--- src/rtl/dff_reg_arbiter_if.sv ---
// dff_reg_arbiter_if: request/grant/data bundle shared between requesters and the arbiter
interface dff_reg_arbiter_if #(
    parameter int N     = 4,
    parameter int WIDTH = 8
);
    logic [N-1:0]       req;
    logic [N*WIDTH-1:0] wdata;
    logic [N-1:0]       gnt;
    logic [N-1:0]       ack;
    logic [WIDTH-1:0]   q;
    logic [WIDTH-1:0]   qb;
    logic               busy;
    modport master (output req, wdata, input gnt, ack, q, qb, busy);
    modport slave  (input req, wdata, output gnt, ack, q, qb, busy);
endinterface

--- src/rtl/dff_reg_arbiter.sv ---
// dff_reg_arbiter: round-robin arbiter loading one requester's value into a shared register
module dff_reg_arbiter #(
    parameter int N     = 4,
    parameter int WIDTH = 8
) (
    input logic             clk,
    input logic             reset,
    dff_reg_arbiter_if.slave bus
);
    localparam int PW = (N > 1) ? $clog2(N) : 1;
    typedef enum logic [1:0] {IDLE, GRANT, ACK} state_t;
    state_t           r_state, w_state_nxt;
    logic [PW-1:0]    r_ptr, w_ptr_nxt, r_w, w_w_nxt, w_win;
    logic [N-1:0]     r_gnt, w_gnt_nxt, r_ack, w_ack_nxt;
    logic [WIDTH-1:0] r_q, w_q_nxt;
    logic [WIDTH-1:0] w_slice [N];
    // First set bit at or above p, wrapping; lowest offset from p wins.
    function automatic logic [PW-1:0] f_pick(input logic [N-1:0] rq, input logic [PW-1:0] p);
        logic [PW-1:0] w;
        logic [PW-1:0] j;
        w = p;
        for (int k = N - 1; k >= 0; k--) begin
            j = PW'((int'(p) + k) % N);
            if (rq[j]) w = j;
        end
        return w;
    endfunction
    for (genvar i = 0; i < N; i++) begin : g_slice
        assign w_slice[i] = bus.wdata[i*WIDTH +: WIDTH];
    end
    assign w_win = f_pick(bus.req, r_ptr);
    always_ff @(posedge clk) begin
        if (reset) begin
            r_state <= IDLE;
            r_ptr   <= '0;
            r_w     <= '0;
            r_gnt   <= '0;
            r_ack   <= '0;
            r_q     <= '0;
        end else begin
            r_state <= w_state_nxt;
            r_ptr   <= w_ptr_nxt;
            r_w     <= w_w_nxt;
            r_gnt   <= w_gnt_nxt;
            r_ack   <= w_ack_nxt;
            r_q     <= w_q_nxt;
        end
    end
    always_comb begin
        w_state_nxt = r_state;
        w_ptr_nxt   = r_ptr;
        w_w_nxt     = r_w;
        w_gnt_nxt   = '0;
        w_ack_nxt   = '0;
        w_q_nxt     = r_q;
        case (r_state)
            IDLE: if (|bus.req) begin
                w_w_nxt     = w_win;
                w_gnt_nxt   = N'(1) << w_win;
                w_state_nxt = GRANT;
            end
            GRANT: begin
                w_state_nxt = bus.req[r_w] ? ACK : IDLE;
                if (bus.req[r_w]) begin
                    w_q_nxt   = w_slice[r_w];
                    w_ack_nxt = N'(1) << r_w;
                end
            end
            ACK: begin
                w_ptr_nxt   = (r_w == PW'(N - 1)) ? '0 : r_w + 1'b1;
                w_state_nxt = IDLE;
            end
            default: w_state_nxt = IDLE;
        endcase
    end
    assign bus.gnt  = r_gnt;
    assign bus.ack  = r_ack;
    assign bus.q    = r_q;
    assign bus.qb   = ~r_q;
    assign bus.busy = (r_state != IDLE);
endmodule

--- src/flat_wrapper.sv ---
// flat-port wrapper written by rule: the top's interface ports become plain ports
module dff_reg_arbiter_flat 
#(
    parameter int N     = 4,
    parameter int WIDTH = 8
)
  (clk, reset, bus_req, bus_wdata, bus_gnt, bus_ack, bus_q, bus_qb, bus_busy);
  dff_reg_arbiter_if #(.N(N), .WIDTH(WIDTH)) bus_i ();
  input logic clk;
  input logic reset;
  input wire logic [$bits(bus_i.req)-1:0] bus_req;
  input wire logic [$bits(bus_i.wdata)-1:0] bus_wdata;
  output wire logic [$bits(bus_i.gnt)-1:0] bus_gnt;
  output wire logic [$bits(bus_i.ack)-1:0] bus_ack;
  output wire logic [$bits(bus_i.q)-1:0] bus_q;
  output wire logic [$bits(bus_i.qb)-1:0] bus_qb;
  output wire logic [$bits(bus_i.busy)-1:0] bus_busy;
  assign bus_i.req = bus_req;
  assign bus_i.wdata = bus_wdata;
  assign bus_gnt = bus_i.gnt;
  assign bus_ack = bus_i.ack;
  assign bus_q = bus_i.q;
  assign bus_qb = bus_i.qb;
  assign bus_busy = bus_i.busy;
  dff_reg_arbiter #(.N(N), .WIDTH(WIDTH)) u_core (.clk(clk), .reset(reset), .bus(bus_i));
endmodule
--- config.mk ---
export PLATFORM = ihp-sg13g2
export DESIGN_NAME = dff_reg_arbiter_flat
export DESIGN_NICKNAME = d
export VERILOG_FILES = /design/src/rtl/dff_reg_arbiter_if.sv /design/src/rtl/dff_reg_arbiter.sv /design/src/flat_wrapper.sv
export SDC_FILE = /design/constraint.sdc
export NUM_CORES = 1
export LEC_CHECK = 0
export BUFFER_PORTS_ARGS = -buffer_cell sg13g2_buf_2
export CAP_MARGIN = 10
export CORE_UTILIZATION = 53
export DETAILED_ROUTE_END_ITERATION = 8
export PLACE_DENSITY = 0.93
export SLEW_MARGIN = 10
export SYNTH_ARGS = -nofsm -noshare
export SYNTH_HDL_FRONTEND = slang
export SYNTH_SLANG_ARGS = --single-unit
--- constraint.sdc ---
create_clock -name clk -period 1.91 [get_ports clk]
set_input_delay 0.0955 -clock clk [delete_from_list [all_inputs] [get_ports clk]]
set_output_delay 0.0955 -clock clk [all_outputs]
set_load 0.03 [all_outputs]
==> results of run 1 <==
## worst register-to-register path: cells and delay by family, from the launching register on
kind,cells,stage delay [ns]
flip-flops,1,0.30
AO/OA/AOI/OAI,2,0.20
AND/OR/NAND/NOR,1,0.31
buffers and inverters,1,0.32
## per-stage QoR
step                      area (um2)  setup slack [ns]  instances
after CTS                       3060             0.652        217
after global routing            3060             0.531        217
final                           3060             0.650        217
after floorplan                 2550              1.05        150
after detailed placement        3010             0.689        210
after global placement          3010             0.721        210
## final cells by class
class,count,area (um2),area share (%)
multi-input cells,85,1090,35.6
flip-flops and latches,22,1080,35.2
repair buffers,69,613,20.0
tie cells,22,160,5.21
inverters,12,65.3,2.13
clock buffers,5,45.4,1.48
clock inverters,2,10.9,0.355
## power by group through the flow
stage	Clock, mW	Combinational (mW)	Sequential (mW)
finish	0.152	0.184	0.660
floorplan	0	0.114	0.683
detailed placement	0	0.183	0.672
global route	0.175	0.201	0.660
global placement	0	0.178	0.671
CTS	0.158	0.184	0.659
## layout by cell type, fill, tap and decap left out, drive strengths merged
cell type  count
buf           74
dfrbpq        22
tiehi         22
a221oi         1
mux2           2
nand3         11
o21ai         11
and3           5
a21oi         14
a21o           3
or2            3
inv           14
nand4          1
nand2b         7
mux4           8
nand3b         1
xnor2          1
nor2b          1
nor2           9
nor4           1
nor3           6
## logic make-up after synthesis
logic type                count (synthesis)  share of synthesized area [%]
buffers and inverters                    21                           9.24
muxes                                    10                           14.2
other                                     1                          0.303
DFF                                      22                           45.0
xor gates and xnor gates                  1                          0.606
and+or+nand+nor                          45                           19.0
AOI/OAI and AO/OA                        29                           11.7
## sequential cells by signal, indices dropped and copies added (netlist names)
signal          cells
u_core.bus.ack      4
u_core.r_ptr        2
u_core.bus.q        8
u_core.bus.gnt      4
u_core.r_state      2
u_core.r_w          2
## routing by layer
layer	global-route usage (%)	vias to the layer above	routed length [um]
Metal1	-	632	-
Metal2	21.5	461	3140
Metal3	9.15	33	1870
Metal4	0	0	114
Metal5	0	-	0
## worst max path at each step
stage	depth (start not counted)	slack, ns	to	startpoint
after global routing	6	0.53	u_core.bus.q[7]	u_core.r_w[1]
after global placement	6	0.72	u_core.bus.q[6]	u_core.r_w[1]
final	4	0.65	u_core.bus.q[5]	u_core.r_w[0]
after CTS	4	0.65	u_core.bus.q[5]	u_core.r_w[0]
after detailed placement	4	0.69	u_core.bus.q[5]	u_core.r_w[0]
after floorplan	6	1.05	u_core.bus.q[0]	u_core.r_w[1]
==> run metrics, run 1 <==
status=finished clean; top_reg_cell synth=dfrbpq_1; H-tree Lvls=2; Buf+Inv Stages, Crit Path=1; Die Wd=102 um; final core utilization=71.4%; Worst Skew=~0.0096 ns; Vias/cell=~5.2; DRT iter0 DRCs=106; postcts setup bufs=0; Reg clk slew, reported paths=0.07 ns; Diodes inserted=0; NetSw=0.206 mW; Starting Density=55.9%; Well Taps=0; fmax=0.793 GHz; Crit Reg-Reg Startpoint=u_core.r_w[0]; First-pass DRT Iterations=4; flop-to-flop setup slack=0.65 ns; WHS Endpoint=u_core.bus.q[1]; clk sinks=22; worst hold start=reset; drt drc=0; Seq pwr share=66.2%; Mapped Avg Cell Area=18.6 um2; worst-case vdd ir drop=2.76 mV; worst path required time=a little under 2 ns; Net Sw Frac=20.7%; I/O Buffers=62; GRT overflow=0; GRT Total Usage=7.21%; slowest cell on the critical path=buf_1; top-count cell post-synth=dfrbpq_1; Final Cycle Share=between 60% and 70%; Die ar.=around 10000 um2; Setup-failing EPs final=0; antenna viol nets, final=0; initial antenna violation count=0; Gate power share=between 10% and 20%; crit-path max FO=8; final hold slack=0.0429 ns; top post-synthesis cells by count=22 x dfrbpq_1, 14 x a21oi_1, 12 x inv_1, 11 x nand3_1, 11 x o21ai_1; GP Congestion=0.582; Max Cap Viol=0; actual slew at the worst max-slew pin=0.317 ns; library cells used by synthesis=27; top-area cell type share of the netlist area=around 45%; CTS tree=built; R2R Path End=u_core.bus.q[5]; Detail Placement HPWL=4290 um; setup TNS=0 ns; Chip Height=102 um; RSZ-0062 raised after global routing=false; filler instances=223; largest net degree at the start of global routing=9; Hold Buf Count CTS=0; Area growth, synth to finish=27.8%; post-synthesis cell count=129; ratio of cells with drive above 1 in the final layout=33.6%; Pwr Density=325 nW/um2; Hold Crit Class=input port to flip-flop; Inserted Clock Buffers=5; post-route minimum period=1.26 ns; CP cell instances=buf_1, and3_1, o21ai_1, a21oi_1; global-route wire length before repair=just over 8000 um; max-fanout violation count=0; Total Power=about 1 mW; Worst-Skew Late Latency=0.20 ns; I/O Pins=63; Critical Path Sink Type=flip-flop; #FFs+latches synth=22; Rel. slew slack=approximately 87%; Crit path arrival time=between 1 and 1.5 ns; hold path depth=2; Root Driver=buf_2; num rows=17; core region area=4290 um2; vias in the first global route=1213; sequential element share of the synthesized area=between 40% and 50%; Lkg Pwr=between 80 and 90 nW; Ys Warns=1; Worst Setup Start Kind=flip-flop; post-synth top area cell=dfrbpq_1; Critical Setup Path Class=flip-flop to flip-flop; Cell Int Power=0.790 mW; Clock Power Share=15.3%; DR vias=1126; WL/cell=between 20 and 25 um; final hold violation count=0; Longest Clk Path Bufs=2; slowest stage delay, CP=0.32 ns; post-cts sizing count=0; Synth area leaders=dfrbpq_1 45%, mux4_1 13%, a21oi_1 5.3%; WL final=5120 um; fin nets=255; crit-path leading delay family=buffers and inverters; Reg2Reg Depth=4; Slew Viols, Final=0; Cell Area, Synth=between 2000 and 2500 um2
Power figures use the tool's default switching activity.
==> run 2, diff against run 1 <==
--- a/config.mk
+++ b/config.mk
@@ -7,9 +7,9 @@
 export LEC_CHECK = 0
 export BUFFER_PORTS_ARGS = -buffer_cell sg13g2_buf_2
 export CAP_MARGIN = 10
-export CORE_UTILIZATION = 53
+export CORE_UTILIZATION = 44
 export DETAILED_ROUTE_END_ITERATION = 8
-export PLACE_DENSITY = 0.93
+export PLACE_DENSITY = 0.83
 export SLEW_MARGIN = 10
 export SYNTH_ARGS = -nofsm -noshare
 export SYNTH_HDL_FRONTEND = slang
==> constraint.sdc (replaced) <==
create_clock -name clk -period 1.08 [get_ports clk]
set_input_delay 0.054 -clock clk [delete_from_list [all_inputs] [get_ports clk]]
set_output_delay 0.054 -clock clk [all_outputs]
set_load 0.03 [all_outputs]
==> run 2 against run 1 <==
  * Non-clock buffer count is 3 higher
  * Count of clock-buffer cells in the layout stayed put
  * Cell count is 1.4% higher
  * Sequential share of layout area is 0.65 points lower
  * Combinational power is 78% higher
  * Largest cell class unchanged
  * Die area is 13% higher
  * Critical endpoint is now u_core.bus.gnt[1]
==> run metrics, run 2 (same netlist as run 1, synthesis figures left out) <==
status=finished clean; final core utilization=59.2% (-12 points); Total Power=1.85 mW (+86%); Diodes inserted=0 (unchanged); GP Congestion=0.585 (+0.46%); actual slew at the worst max-slew pin=0.290 ns (-0.0270 ns); Slew Viols, Final=0 (unchanged); Max Cap Viol=0 (unchanged); register area=1080 um2 (unchanged); grt peak-use layer=Metal2; drt drc=0 (unchanged); Die Wd=109 um (+6.4%); global-route wire length before repair=7900 um (-3.2%); Inserted Clock Buffers=5 (unchanged); Well Taps=0 (unchanged); DRT iter0 DRCs=64 (-40%); post-route cell area=3120 um2 (+1.9%); ratio of cells with drive above 1 in the final layout=34.1% (+0.45 points); Reg clk slew, reported paths=0.05 ns (-0.02 ns); CP cell instances=nand2b_1, o21ai_1, a221oi_1, and3_1; Crit path arrival time=1.03 ns (-0.30 ns); CTS tree=built; largest net degree at the start of global routing=9 (unchanged); H-tree Lvls=2 (unchanged); I/O Pins=63 (unchanged); grt Metal3 use=7.73% (-1.4 points); dpl ws=0.0656 ns (-0.624 ns); DR vias=1089 (-3.3%); fin nets=258 (+1.2%); I/O Buffers=62 (unchanged); GRT overflow=0 (unchanged); antenna viol nets, final=0 (unchanged); post-route minimum period=0.963 ns (-0.297 ns); WL final=5010 um (-2.1%); Critical Setup Path Class=flip-flop to flip-flop; num rows=19 (+2); # placed instances=213 (+1.4%); DP Area=3040 um2 (+0.97%); Root Driver=buf_4; max-fanout violation count=0 (unchanged); GRT Total Usage=6.04% (-1.2 points); worst-case vdd ir drop=6.79 mV (+150%); slowest stage delay, CP=0.27 ns (-0.05 ns); multi-input logic area=1090 um2 (unchanged); GR Util Metal2=17.8% (-3.6 points); Lkg Pwr=153 nW (+71%); Vias/cell=4.95 (-4.6%); clk sinks=22 (unchanged); Worst Skew=0.00398 ns (-0.00564 ns); WL/cell=22.8 um (-3.4%); Setup-failing EPs final=0 (unchanged); Pwr Density=594 nW/um2 (+83%); Finished Layout Cells=220 (+1.4%); Critical Path Sink Type=flip-flop; First-pass DRT Iterations=4 (unchanged); Die ar.=11800 um2 (+13%); vias in the first global route=1152 (-5.0%); final hold violation count=0 (unchanged); RSZ-0062 raised after global routing=false; Final WS setup=0.117 ns (-0.533 ns); Longest Clk Path Bufs=2 (unchanged); GRT Metal4 Usage=0% (unchanged); fmax=1.04 GHz (+31%); flip-flop count of the largest register after layout=8 (unchanged); Hold Crit Class=input port to flip-flop; Detail Placement HPWL=4190 um (-2.4%); Rel. slew slack=88.4% (+1.1 points); most frequent cells in the layout=63 x buf_2, 22 x dfrbpq_1, 22 x tiehi; final hold slack=0.0192 ns (-0.0236 ns); Area growth, synth to finish=30.2%; crit-path max FO=7 (-1); Final Cycle Share=89.2% (+23 points); Hold Buf Count CTS=0 (unchanged); filler instances=272 (+22%); slowest cell on the critical path=a221oi_1; core region area=5270 um2 (+23%); worst path required time=1.15 ns (-0.83 ns); Starting Density=45.4% (-10 points); Worst Setup Start Kind=flip-flop; setup TNS=0 ns (unchanged); Chip Height=109 um (+6.4%); Worst-Skew Late Latency=0.19 ns (about the same); initial antenna violation count=0 (unchanged); most common cell after layout, fill and taps aside=buf_2
run 2: changes by cell type in the layout (fill, tap and decap cells not counted), sizes merged:
cell / before / now
buf: 74 / 77
run 2: where the power goes:
group	total (mW)	internal, mW	switching (mW)
Combinational	0.327	0.156	0.172
Sequential	1.17	1.15	0.0188
Clock	0.355	0.176	0.178
run 2: layout make-up:
cell class / count / area share, %
Clock inverter: 2 / 0.349
Clock buffer: 5 / 2.33
Inverter: 12 / 2.09
Timing Repair Buffer: 72 / 20.6
Multi-Input combinational cell: 85 / 34.9
Tie cell: 22 / 5.12
Sequential cell: 22 / 34.5
run 2: worst paths after layout:
| check | startpoint | endpoint | slack, ns | cells after the start |
|---|---|---|---|---|
| hold / removal | reset | u_core.bus.q[7] | 0.02 | 2 |
| setup / recovery | u_core.r_ptr[1] | u_core.bus.gnt[1] | 0.12 | 4 |
| setup reg to reg | u_core.r_ptr[1] | u_core.bus.gnt[1] | 0.12 | 4 |
| hold reg to reg | u_core.bus.q[3] | u_core.bus.q[3] | 0.31 | 2 |
run 2: metal layers:
metal	wire, um	vias up
Metal1	-	642
Metal2	3110	436
Metal3	1860	11
Metal4	41	0
Metal5	0	-
run 2: critical path, delay by kind of cell, from the launching register on:
kind             cells  cell delay (ns)
AND/OR/NAND/NOR      2             0.28
flip-flops           1             0.24
AO/OA/AOI/OAI        2             0.32
run 2: what timing repair did:
action,4_1_cts,5_1_grt
resized for setup,0,1
setup buffers,0,0
endpoints found under the setup margin,0,5
==> run 3, diff against run 2 <==
--- a/config.mk
+++ b/config.mk
@@ -9,6 +9,7 @@
 export CAP_MARGIN = 10
 export CORE_UTILIZATION = 44
 export DETAILED_ROUTE_END_ITERATION = 8
+export MAX_ROUTING_LAYER = Metal4
 export PLACE_DENSITY = 0.83
 export SLEW_MARGIN = 10
 export SYNTH_ARGS = -nofsm -noshare
==> run 3 against run 2 <==
  * Critical endpoint unchanged
  * Combinational power is essentially flat
  * Cell count unchanged
  * Count of clock-buffer cells in the layout unchanged
  * Global-route usage up 2.4 points
  * First-iteration DRC count is 4.7% higher
  * Utilization is the same
  * Worst setup slack better by 0.00083 ns
  * Clock skew about the same
  * Power barely moved
  * Clock power hardly changed
  * Highest routed layer unchanged
==> run metrics, run 3 (same netlist as run 1, synthesis figures left out) <==
status=finished clean; Reg2Reg Depth=4 (unchanged); Worst Skew=0.00424 ns (+0.000255 ns); GP Congestion=0.735 (+26%); Slew Viols, Final=0 (unchanged); Reg clk slew, reported paths=0.05 ns (about the same); Root Driver=buf_4; # placed instances=213 (unchanged); Vias/cell=4.96 (+0.28%); I/O Pins=63 (unchanged); First-pass DRT Iterations=4 (unchanged); Critical Path Sink Type=flip-flop; post-route cell area=3120 um2 (unchanged); most frequent cells in the layout=63 x buf_2, 22 x dfrbpq_1, 22 x tiehi; Critical Setup Path Class=flip-flop to flip-flop; Starting Density=45.4% (unchanged); setup TNS=0 ns (unchanged); Die Wd=109 um (unchanged); postcts setup bufs=0 (unchanged); flip-flop count of the largest register after layout=8 (unchanged); Total Power=1.86 mW (about the same); GRT Total Usage=8.43% (+2.4 points); largest net degree at the start of global routing=9 (unchanged); core region area=5270 um2 (unchanged); Longest Clk Path Bufs=2 (unchanged); WL/cell=22.7 um (-0.46%); DRT iter0 DRCs=67 (+4.7%); Setup-failing EPs final=0 (unchanged); final hold violation count=0 (unchanged); Worst-Skew Late Latency=0.19 ns (about the same); Crit path arrival time=1.03 ns (about the same); H-tree Lvls=2 (unchanged); Worst Setup SP=u_core.r_ptr[1]; ratio of cells with drive above 1 in the final layout=34.1% (unchanged); initial antenna violation count=0 (unchanged); worst-case vdd ir drop=6.78 mV (about the same); I/O Buffers=62 (unchanged); WL final=4990 um (-0.46%); Detail Placement HPWL=4190 um (unchanged); GRT overflow=0 (unchanged); actual slew at the worst max-slew pin=0.291 ns (+0.000199 ns); CTS tree=built; num rows=19 (unchanged); R2R Path End=u_core.bus.gnt[1]; post-route minimum period=0.963 ns (-0.000833 ns); fmax=1.04 GHz (about the same); antenna viol nets, final=0 (unchanged); Clock Power Share=19.2% (about the same); Inserted Clock Buffers=5 (unchanged); global-route wire length before repair=7900 um (unchanged); flop-to-flop setup slack=0.12 ns (about the same); Max Cap Viol=0 (unchanged); DP Area=3040 um2 (unchanged); Crit Reg-Reg Startpoint=u_core.r_ptr[1]; Chip Height=109 um (unchanged); Die ar.=11800 um2 (unchanged); Cell Int Power=1.49 mW (about the same); Finished Layout Cells=220 (unchanged); Area growth, synth to finish=30.2% (unchanged); crit-path max FO=7 (unchanged); most common cell after layout, fill and taps aside=buf_2; Gate power share=17.6% (about the same); Lkg Pwr=153 nW (unchanged); Net Sw Frac=19.9% (+0.029 points); Hold Crit Class=input port to flip-flop; drt drc=0 (unchanged); DR vias=1092 (+0.28%); Diodes inserted=0 (unchanged); Pwr Density=594 nW/um2 (about the same); crit path capture=u_core.bus.gnt[1]; Well Taps=0 (unchanged); RSZ-0062 raised after global routing=false; Seq pwr share=63.2% (about the same); vias in the first global route=1167 (+1.3%); max-fanout violation count=0 (unchanged); fin nets=258 (unchanged); worst path required time=1.15 ns (about the same); NetSw=0.369 mW (+0.18%); Worst Setup Start Kind=flip-flop; clk sinks=22 (unchanged); Final Cycle Share=89.1% (about the same); Rel. slew slack=88.4% (about the same)
==> run 3: cell counts in the layout (fill, tap and decap cells not counted) <==
Identical to the previous run, type by type.
==> run 3: area by class of cell <==
| class | count | area (um2) |
|---|---|---|
| sequential | 22 | 1080 |
| timing repair buffer | 72 | 644 |
| inverter | 12 | 65.3 |
| clock buffer | 5 | 72.6 |
| clock inverter | 2 | 10.9 |
| tie | 22 | 160 |
| fill | 272 | 2150 |
| multi-input combinational | 85 | 1090 |
==> run 3: how the worst min path moves through the flow <==
| stage | from | end | slack (ns) | cells after the start |
|---|---|---|---|---|
| 2_1_floorplan | bus_req[2] | u_core.r_w[1] | 0.25 | 3 |
| 3_3_place_gp | reset | u_core.bus.q[7] | 0.22 | 2 |
| 3_5_place_dp | reset | u_core.bus.q[7] | 0.22 | 2 |
| 4_1_cts | reset | u_core.bus.q[7] | 0.02 | 2 |
| 5_1_grt | reset | u_core.bus.q[7] | 0.02 | 2 |
| 6_report | reset | u_core.bus.q[7] | 0.02 | 2 |
==> run 3: repair_timing <==
action	4_1_cts	5_1_grt
resized for setup	0	1
hold buffers	0	0
setup endpoints to repair	0	5
==> run 3: metal layers <==
metal / global-route usage, % / wire length, um
Metal2: 17.8 / 3060
Metal3: 7.73 / 1860
Metal4: 0 / 72
Metal5: - / 0
==> run 3: power groups by stage <==
| stage | Sequential (mW) | Combinational, mW | Clock [mW] |
|---|---|---|---|
| 6_report | 1.17 | 0.327 | 0.356 |
| 5_1_grt | 1.18 | 0.354 | 0.401 |
| 4_1_cts | 1.17 | 0.327 | 0.366 |
| 3_5_place_dp | 1.19 | 0.326 | 0 |
| 3_3_place_gp | 1.19 | 0.319 | 0 |
| 2_1_floorplan | 1.21 | 0.201 | 0 |
==> run 3: stage by stage <==
stage          utilization (%)  hold WS [ns]  setup slack [ns]
6_report                  59.2        0.0179             0.117
5_1_grt                   59.2        0.0152           0.00983
4_1_cts                   59.1        0.0171            0.0670
3_5_place_dp              57.6         0.222            0.0656
3_3_place_gp              57.6         0.220             0.136
2_1_floorplan                -         0.249             0.222
==> run 3: worst max-delay path, cell delays in order (launching register included) <==
cell and delay (ns):
dfrbpq_1 0.24, nand2b_1 0.10, o21ai_1 0.05, a221oi_1 0.27, and3_1 0.18
